$ cat src/rtl/rv32i_pkg.sv
// Shared RV32I definitions used by the fetch stage and the decoder.
package rv32i_pkg;

    localparam int XLEN        = 32;
    localparam int ILEN        = 32;
    localparam int INSTR_BYTES = 4;

    typedef logic [XLEN-1:0] addr_t;
    typedef logic [ILEN-1:0] instr_t;

    localparam instr_t RV_NOP = 32'h0000_0013;

    function automatic addr_t align_word(input addr_t a);
        return {a[XLEN-1:2], 2'b00};
    endfunction

    // Sequential next-word address; wraps naturally at the top of memory.
    function automatic addr_t pc_step(input addr_t a);
        return a + addr_t'(INSTR_BYTES);
    endfunction

endpackage

$ cat src/rtl/rv32i_fetch_if.sv
// Fetch-stage bus bundle: instruction memory port, decode handshake and redirect.
interface rv32i_fetch_if;
    import rv32i_pkg::*;

    logic   imem_req_valid;
    logic   imem_req_ready;
    addr_t  imem_addr;
    logic   imem_rsp_valid;
    instr_t imem_rsp_data;
    logic   instr_valid;
    logic   instr_ready;
    instr_t instruction;
    addr_t  pc;
    logic   redirect_valid;
    addr_t  redirect_pc;

    modport master (
        output imem_req_valid, imem_addr, instr_valid, instruction, pc,
        input  imem_req_ready, imem_rsp_valid, imem_rsp_data, instr_ready,
               redirect_valid, redirect_pc
    );

    modport slave (
        input  imem_req_valid, imem_addr, instr_valid, instruction, pc,
        output imem_req_ready, imem_rsp_valid, imem_rsp_data, instr_ready,
               redirect_valid, redirect_pc
    );

endinterface

$ cat src/rtl/rv32i_fetch_chk.sv
// Invariants of the fetch credit scheme.
module rv32i_fetch_chk #(
    parameter int DEPTH = 2,
    parameter int CW    = 2
) (
    input logic          clk,
    input logic          rst_n,
    input logic [CW-1:0] out_cnt_i,
    input logic [CW-1:0] drop_cnt_i,
    input logic [CW-1:0] buf_cnt_i,
    input logic          push_i,
    input logic          pop_i
);

    credit_bound: assert property (@(posedge clk) disable iff (!rst_n)
        ({1'b0, out_cnt_i} + {1'b0, buf_cnt_i}) <= (CW+1)'(DEPTH));

    drop_bound: assert property (@(posedge clk) disable iff (!rst_n)
        drop_cnt_i <= out_cnt_i);

    no_overflow: assert property (@(posedge clk) disable iff (!rst_n)
        (push_i && !pop_i) |-> (buf_cnt_i < CW'(DEPTH)));

endmodule

$ cat src/rtl/rv32i_fetch_fifo.sv
// In-order instruction buffer, DEPTH x 32, with flush and occupancy output.
module rv32i_fetch_fifo
    import rv32i_pkg::*;
#(
    parameter int DEPTH = 2
) (
    input  logic                         clk,
    input  logic                         rst_n,
    input  logic                         push_i,
    input  logic                         pop_i,
    input  logic                         flush_i,
    input  instr_t                       data_i,
    output instr_t                       head_o,
    output logic [$clog2(DEPTH+1)-1:0]   count_o
);

    localparam int AW = $clog2(DEPTH);
    localparam int CW = $clog2(DEPTH+1);
    localparam logic [AW-1:0] PTR_ONE = AW'(1'b1);
    localparam logic [CW-1:0] CNT_ONE = CW'(1'b1);
    localparam logic [CW-1:0] CNT_MAX = CW'(DEPTH);

    logic [AW-1:0] wr_ptr_q;
    logic [AW-1:0] rd_ptr_q;
    logic [CW-1:0] count_q;
    instr_t        mem_q [DEPTH];
    logic          push_ok_s;
    logic          pop_ok_s;

    assign pop_ok_s  = pop_i & (count_q != {CW{1'b0}});
    assign push_ok_s = push_i & ((count_q != CNT_MAX) | pop_ok_s);

    // Pointers and occupancy; flush empties the buffer in one cycle.
    always_ff @(posedge clk or negedge rst_n) begin
        if (!rst_n) begin
            wr_ptr_q <= {AW{1'b0}};
            rd_ptr_q <= {AW{1'b0}};
            count_q  <= {CW{1'b0}};
        end else if (flush_i) begin
            wr_ptr_q <= {AW{1'b0}};
            rd_ptr_q <= {AW{1'b0}};
            count_q  <= {CW{1'b0}};
        end else begin
            if (push_ok_s) wr_ptr_q <= wr_ptr_q + PTR_ONE;
            if (pop_ok_s)  rd_ptr_q <= rd_ptr_q + PTR_ONE;
            case ({push_ok_s, pop_ok_s})
                2'b10:   count_q <= count_q + CNT_ONE;
                2'b01:   count_q <= count_q - CNT_ONE;
                default: count_q <= count_q;
            endcase
        end
    end

    // Data storage needs no reset: entries are only visible once written.
    always_ff @(posedge clk) begin
        if (push_ok_s && !flush_i) mem_q[wr_ptr_q] <= data_i;
    end

    assign head_o  = (count_q == {CW{1'b0}}) ? RV_NOP : mem_q[rd_ptr_q];
    assign count_o = count_q;

endmodule

$ cat src/rtl/rv32i_fetch.sv
// RV32I fetch stage: credit-limited sequential fetch, in-order buffer, redirect flush.
module rv32i_fetch
    import rv32i_pkg::*;
#(
    parameter addr_t RESET_PC = 32'h0000_0000,
    parameter int    DEPTH    = 2
) (
    input logic          clk,
    input logic          rst_n,
    rv32i_fetch_if.master bus
);

    localparam int CW = $clog2(DEPTH+1);
    localparam logic [CW-1:0] CNT_ONE = CW'(1'b1);

    addr_t         fetch_pc_q, fetch_pc_d;
    addr_t         head_pc_q, head_pc_d;
    logic [CW-1:0] out_cnt_q, out_cnt_d;
    logic [CW-1:0] drop_cnt_q, drop_cnt_d;
    logic [CW-1:0] buf_cnt_s;
    logic [CW:0]   credit_s;
    logic          req_valid_s, req_fire_s, rsp_take_s;
    logic          instr_valid_s, push_s, pop_s;
    instr_t        head_s;

    // Dropped requests stay in out_cnt, so the credit also covers them.
    assign credit_s      = {1'b0, out_cnt_q} + {1'b0, buf_cnt_s};
    assign req_valid_s   = rst_n & ~bus.redirect_valid & (credit_s < (CW+1)'(DEPTH));
    assign req_fire_s    = req_valid_s & bus.imem_req_ready;
    assign rsp_take_s    = bus.imem_rsp_valid & (out_cnt_q != {CW{1'b0}});
    assign instr_valid_s = (buf_cnt_s != {CW{1'b0}}) & ~bus.redirect_valid;
    assign pop_s         = instr_valid_s & bus.instr_ready;
    assign push_s        = rsp_take_s & (drop_cnt_q == {CW{1'b0}}) & ~bus.redirect_valid;

    rv32i_fetch_fifo #(.DEPTH(DEPTH)) u_fifo (
        .clk     (clk),
        .rst_n   (rst_n),
        .push_i  (push_s),
        .pop_i   (pop_s),
        .flush_i (bus.redirect_valid),
        .data_i  (bus.imem_rsp_data),
        .head_o  (head_s),
        .count_o (buf_cnt_s)
    );

    // Next-state for PCs and request counters; redirect overrides everything.
    always_comb begin
        fetch_pc_d = fetch_pc_q;
        head_pc_d  = head_pc_q;
        out_cnt_d  = out_cnt_q;
        drop_cnt_d = drop_cnt_q;
        if (bus.redirect_valid) begin
            fetch_pc_d = align_word(bus.redirect_pc);
            head_pc_d  = align_word(bus.redirect_pc);
            out_cnt_d  = out_cnt_q - CW'(rsp_take_s);
            drop_cnt_d = out_cnt_q - CW'(rsp_take_s);
        end else begin
            if (req_fire_s) begin
                fetch_pc_d = pc_step(fetch_pc_q);
            end else begin
                fetch_pc_d = fetch_pc_q;
            end
            if (pop_s) begin
                head_pc_d = pc_step(head_pc_q);
            end else begin
                head_pc_d = head_pc_q;
            end
            out_cnt_d = out_cnt_q + CW'(req_fire_s) - CW'(rsp_take_s);
            if (rsp_take_s && (drop_cnt_q != {CW{1'b0}})) begin
                drop_cnt_d = drop_cnt_q - CNT_ONE;
            end else begin
                drop_cnt_d = drop_cnt_q;
            end
        end
    end

    // State registers.
    always_ff @(posedge clk or negedge rst_n) begin
        if (!rst_n) begin
            fetch_pc_q <= RESET_PC;
            head_pc_q  <= RESET_PC;
            out_cnt_q  <= {CW{1'b0}};
            drop_cnt_q <= {CW{1'b0}};
        end else begin
            fetch_pc_q <= fetch_pc_d;
            head_pc_q  <= head_pc_d;
            out_cnt_q  <= out_cnt_d;
            drop_cnt_q <= drop_cnt_d;
        end
    end

    assign bus.imem_req_valid = req_valid_s;
    assign bus.imem_addr      = fetch_pc_q;
    assign bus.instr_valid    = instr_valid_s;
    assign bus.instruction    = head_s;
    assign bus.pc             = head_pc_q;

    rv32i_fetch_chk #(.DEPTH(DEPTH), .CW(CW)) u_chk (
        .clk        (clk),
        .rst_n      (rst_n),
        .out_cnt_i  (out_cnt_q),
        .drop_cnt_i (drop_cnt_q),
        .buf_cnt_i  (buf_cnt_s),
        .push_i     (push_s),
        .pop_i      (pop_s)
    );

endmodule

$ cat src/flat_wrapper.sv
// flat-port wrapper written by rule: the top's interface ports become plain ports
module rv32i_fetch_flat import rv32i_pkg::*;
#(
    parameter addr_t RESET_PC = 32'h0000_0000,
    parameter int    DEPTH    = 2
)
  (clk, rst_n, bus_imem_req_valid, bus_imem_addr, bus_instr_valid, bus_instruction, bus_pc, bus_imem_req_ready, bus_imem_rsp_valid, bus_imem_rsp_data, bus_instr_ready, bus_redirect_valid, bus_redirect_pc);
  rv32i_fetch_if bus_i ();
  input logic clk;
  input logic rst_n;
  output wire logic [$bits(bus_i.imem_req_valid)-1:0] bus_imem_req_valid;
  output wire logic [$bits(bus_i.imem_addr)-1:0] bus_imem_addr;
  output wire logic [$bits(bus_i.instr_valid)-1:0] bus_instr_valid;
  output wire logic [$bits(bus_i.instruction)-1:0] bus_instruction;
  output wire logic [$bits(bus_i.pc)-1:0] bus_pc;
  input wire logic [$bits(bus_i.imem_req_ready)-1:0] bus_imem_req_ready;
  input wire logic [$bits(bus_i.imem_rsp_valid)-1:0] bus_imem_rsp_valid;
  input wire logic [$bits(bus_i.imem_rsp_data)-1:0] bus_imem_rsp_data;
  input wire logic [$bits(bus_i.instr_ready)-1:0] bus_instr_ready;
  input wire logic [$bits(bus_i.redirect_valid)-1:0] bus_redirect_valid;
  input wire logic [$bits(bus_i.redirect_pc)-1:0] bus_redirect_pc;
  assign bus_imem_req_valid = bus_i.imem_req_valid;
  assign bus_imem_addr = bus_i.imem_addr;
  assign bus_instr_valid = bus_i.instr_valid;
  assign bus_instruction = bus_i.instruction;
  assign bus_pc = bus_i.pc;
  assign bus_i.imem_req_ready = bus_imem_req_ready;
  assign bus_i.imem_rsp_valid = bus_imem_rsp_valid;
  assign bus_i.imem_rsp_data = bus_imem_rsp_data;
  assign bus_i.instr_ready = bus_instr_ready;
  assign bus_i.redirect_valid = bus_redirect_valid;
  assign bus_i.redirect_pc = bus_redirect_pc;
  rv32i_fetch #(.RESET_PC(RESET_PC), .DEPTH(DEPTH)) u_core (.clk(clk), .rst_n(rst_n), .bus(bus_i));
endmodule
$ cat config.mk
export PLATFORM = asap7
export DESIGN_NAME = rv32i_fetch_flat
export DESIGN_NICKNAME = d
export VERILOG_FILES = /design/src/rtl/rv32i_pkg.sv /design/src/rtl/rv32i_fetch_if.sv /design/src/rtl/rv32i_fetch_chk.sv /design/src/rtl/rv32i_fetch_fifo.sv /design/src/rtl/rv32i_fetch.sv /design/src/flat_wrapper.sv
export SDC_FILE = /design/constraint.sdc
export NUM_CORES = 1
export LEC_CHECK = 0
export BUFFER_PORTS_ARGS = -buffer_cell BUFx2_ASAP7_75t_R
export CAP_MARGIN = 10
export CORE_MARGIN = 1
export CORE_UTILIZATION = 57
export CORNER = WC
export DETAILED_ROUTE_END_ITERATION = 10
export GPL_ROUTABILITY_DRIVEN = 0
export PLACE_DENSITY_LB_ADDON = 0.1
export SLEW_MARGIN = 20
export SYNTH_ARGS = -nofsm -noshare
export SYNTH_HDL_FRONTEND = slang
export SYNTH_SLANG_ARGS = --single-unit
$ cat constraint.sdc
# times in ps, capacitances in fF
create_clock -name clk -period 562 [get_ports clk]
set_input_delay 168.6 -clock clk [delete_from_list [all_inputs] [get_ports clk]]
set_output_delay 168.6 -clock clk [all_outputs]
set_load 0.5 [all_outputs]
==> metrics.txt <==
pwr dens 5680 nW/um2; Worst Path Max Fanout 15; crit start category flip-flop; area grow syn2layout 19.9%; Hold Path Class primary input to flip-flop; FP Rows 50; post-synthesis sequential area ratio approximately 41%; CTS max path bufs 2; total wire length about 2.3 mm; Cell Area, Synth ~110 um2; Initial Utilization between 50% and 60%; average size of a mapped cell between 0.1 and 0.15 um2; Antenna Violating Nets Remaining 0; H-Tree Depth 4; vias per cell approximately 7; largest net degree at the start of global routing 51; R2R depth 6; DRT iter0 DRCs 189; RSZ-0062 raised after global routing yes; Detail Placement HPWL 1.73 mm; Clock Skew 9.23 ps; Synth warnings 1; maximum VDD drop 0.00220 V; Worst R2R Start u_core.bus.imem_addr[4]$_DFFE_PN0P_; Worst-Margin Slew about 160 ps; failing checks setup timing; drt wl/cell roughly 2.0 um; M3 GRT Util between 20% and 30%; Fmax 1760 MHz; vias in the first global route 7,672; first-pass GRT wire length between 3 and 4 mm; M4 Usage GRT about 3.8%; P_int 534 uW; Final Cycle Share 101%; clock share of power between 30 and 40%; TritonCTS clock tree built; Reg power frac between 40% and 50%; CP arrival ~400 ps; hold path depth 2; Pwr Total about 740 uW; worst-skew pair later-pin latency ~120 ps; DR vias 8,378; Crit-path slowest cell DFFASRHQNx1; Final min period approximately 570 ps; Final Hold Viols 0; setup slack, reg-to-reg a little under 50 ps; total grt overflow 0; height of the die 15.8 um; Max Slew Vio Count 0; global routing's busiest layer M2; Clock Tree Root BUFx4; # setup viols final 25; CP Capture Type primary output; TritonCTS buffer count 17; Setup CP Type flip-flop to primary output; Worst path max stage delay between 80 and 90 ps; Crit path max-delay family buffers and inverters; Gate power share 23.8%; critical hold path startpoint bus_redirect_pc[4]; switching share of power around 28%; Worst EP required about 390 ps; Pleak 1460 nW; WP buf/inv 3; Sink Count between 100 and 150; number of port buffers between 150 and 200; CTS Hold Buffers Added 0; router iterations before antenna repair 6; hold path endpoint u_core.bus.pc[4]$_DFFE_PN0P_; CP Cell Sequence BUFx6f, BUFx10, NAND2x1, OA211x2, BUFx2; M2 Track Usage GR between 20% and 30%; DRC errors left 0; Yosys cell types 38; Tot GR Track Use 11.4%; Final nets roughly 1,100; Clock transition at path regs 25 ps; worst flop-to-flop path endpoint u_core.bus.imem_addr[18]$_DFFE_PN0P_; Synth Instances about 850; core area ~190 um2; FF+latch count, synth between 100 and 150; DIE AREA about 250 um2; diode count 0; status finished, violations left; Rel. slew slack around half; Sw Pwr approximately 210 uW; total negative slack -95.8 ps; Final WS setup -7.21 ps; chip width around 16 um; I/O pin count about 170; Max Cap Viol 0; ratio of cells with drive above 1 in the final layout between 30% and 40%
==> metal layers <==
metal | up-vias | routed length, um
M7 | - | 0
M6 | 0 | 0
M5 | 0 | 97
M4 | 111 | 302
M3 | 615 | 1110
M2 | 4446 | 826
M1 | 3206 | -
==> state kept, by name, indices dropped and copies added (netlist names) <==
signal                  cells
u_core.out_cnt_q            2
u_core.u_fifo.wr_ptr_q      1
u_core.u_fifo.mem_q        64
u_core.u_fifo.count_o       2
u_core.bus.pc              30
u_core.drop_cnt_q           2
u_core.bus.imem_addr       30
u_core.u_fifo.rd_ptr_q      1
==> how the worst max path moves through the flow <==
stage,startpoint,endpoint,cells past startpoint
after floorplan,bus_redirect_valid,bus_imem_req_valid,5
after global placement,bus_instr_ready,u_core.u_fifo.mem_q[1][6]$_DFFE_PP_,7
after detailed placement,bus_instr_ready,u_core.u_fifo.mem_q[1][5]$_DFFE_PP_,7
after CTS,u_core.u_fifo.rd_ptr_q$_DFFE_PN0P_,bus_instruction[0],6
after global routing,u_core.u_fifo.rd_ptr_q$_DFFE_PN0P_,bus_instruction[1],6
final,u_core.u_fifo.rd_ptr_q$_DFFE_PN0P_,bus_instruction[29],5
==> final cells by class <==
class	instances	area (um2)
Tie cell	72	3.15
Tap cell	100	2.92
Inverter	110	4.86
Fill cell	1028	55.1
Timing Repair Buffer	203	16.1
Multi-Input combinational cell	514	53.1
Clock inverter	10	1.39
Clock buffer	21	4.88
Sequential cell	132	44.4
==> cell usage after synthesis (all sizes together) <==
cell	number	share of area (%)
AO221	19	2.6
TIELO	1	0.040
AO222	2	0.32
AO32	14	1.5
OR5	14	1.5
DFFHQN	64	17
OR4	31	3.0
DFFASRHQN	68	24
AND3	7	0.56
NAND2	106	8.5
AOI211	1	0.16
AOI21	3	0.32
NOR2	22	1.8
XNOR2	14	2.1
AND2	30	2.4
OR3	23	1.8
OAI22	2	0.27
AO22	5	0.60
OA211	35	3.7
TIEHI	1	0.040
BUF	88	6.3
AO21	61	4.9
AO211	1	0.21
AND4	9	0.86
OA21	78	7.3
OR2	13	1.0
INV	110	4.4
AOI221	2	0.37
AND5	2	0.21
OAI21	10	1.1
AOI22	1	0.13
NOR3	9	1.3
==> cells by family after synthesis <==
family / synth area share, %
flops: 40.7
xor+xnor: 2.06
simple gates: 23.0
compound gates: 23.5
buf+inv: 10.7
other cells: 0.0802
==> layout by cell type, fill, tap and decap left out, drive strengths merged, types with 30 or more instances in the layout <==
cell / netlist / layout
INV: 110 / 118
OR4: 31 / 31
DFFHQN: 64 / 64
DFFASRHQN: 68 / 68
NAND2: 106 / 106
OA211: 35 / 35
AO21: 61 / 61
OA21: 78 / 78
AND2: 30 / 30
TIEHI: 1 / 68
BUF: 88 / 224
==> what timing repair did <==
item | in CTS | in global routing
cloned | 1 | 0
setup endpoints to repair | 34 | 34
endpoints found under the hold margin | 0 | 0
gates resized for setup | 15 | 5
pin swaps | 0 | 1
setup buffers | 5 | 0
==> stage by stage <==
stage,utilization [%],cell area (um2),setup slack [ps],hold slack [ps],cells
2_1_floorplan,-,112,33.8,89.1,916
3_3_place_gp,66.2,123,50.6,95.0,1125
3_5_place_dp,66.4,123,46.0,94.9,1127
4_1_cts,70.3,131,-5.82,73.2,1163
5_1_grt,70.4,131,-24.0,69.0,1162
6_report,70.4,131,-7.21,74.5,1162
==> power groups by stage <==
stage	Clock, mW	Sequential [mW]	Combinational (mW)
6_report	0.250	0.316	0.176
4_1_cts	0.252	0.315	0.176
5_1_grt	0.260	0.319	0.187
3_3_place_gp	0	0.320	0.171
3_5_place_dp	0	0.320	0.173
2_1_floorplan	0	0.317	0.139
No activity file was read; power rests on OpenSTA's default activity.
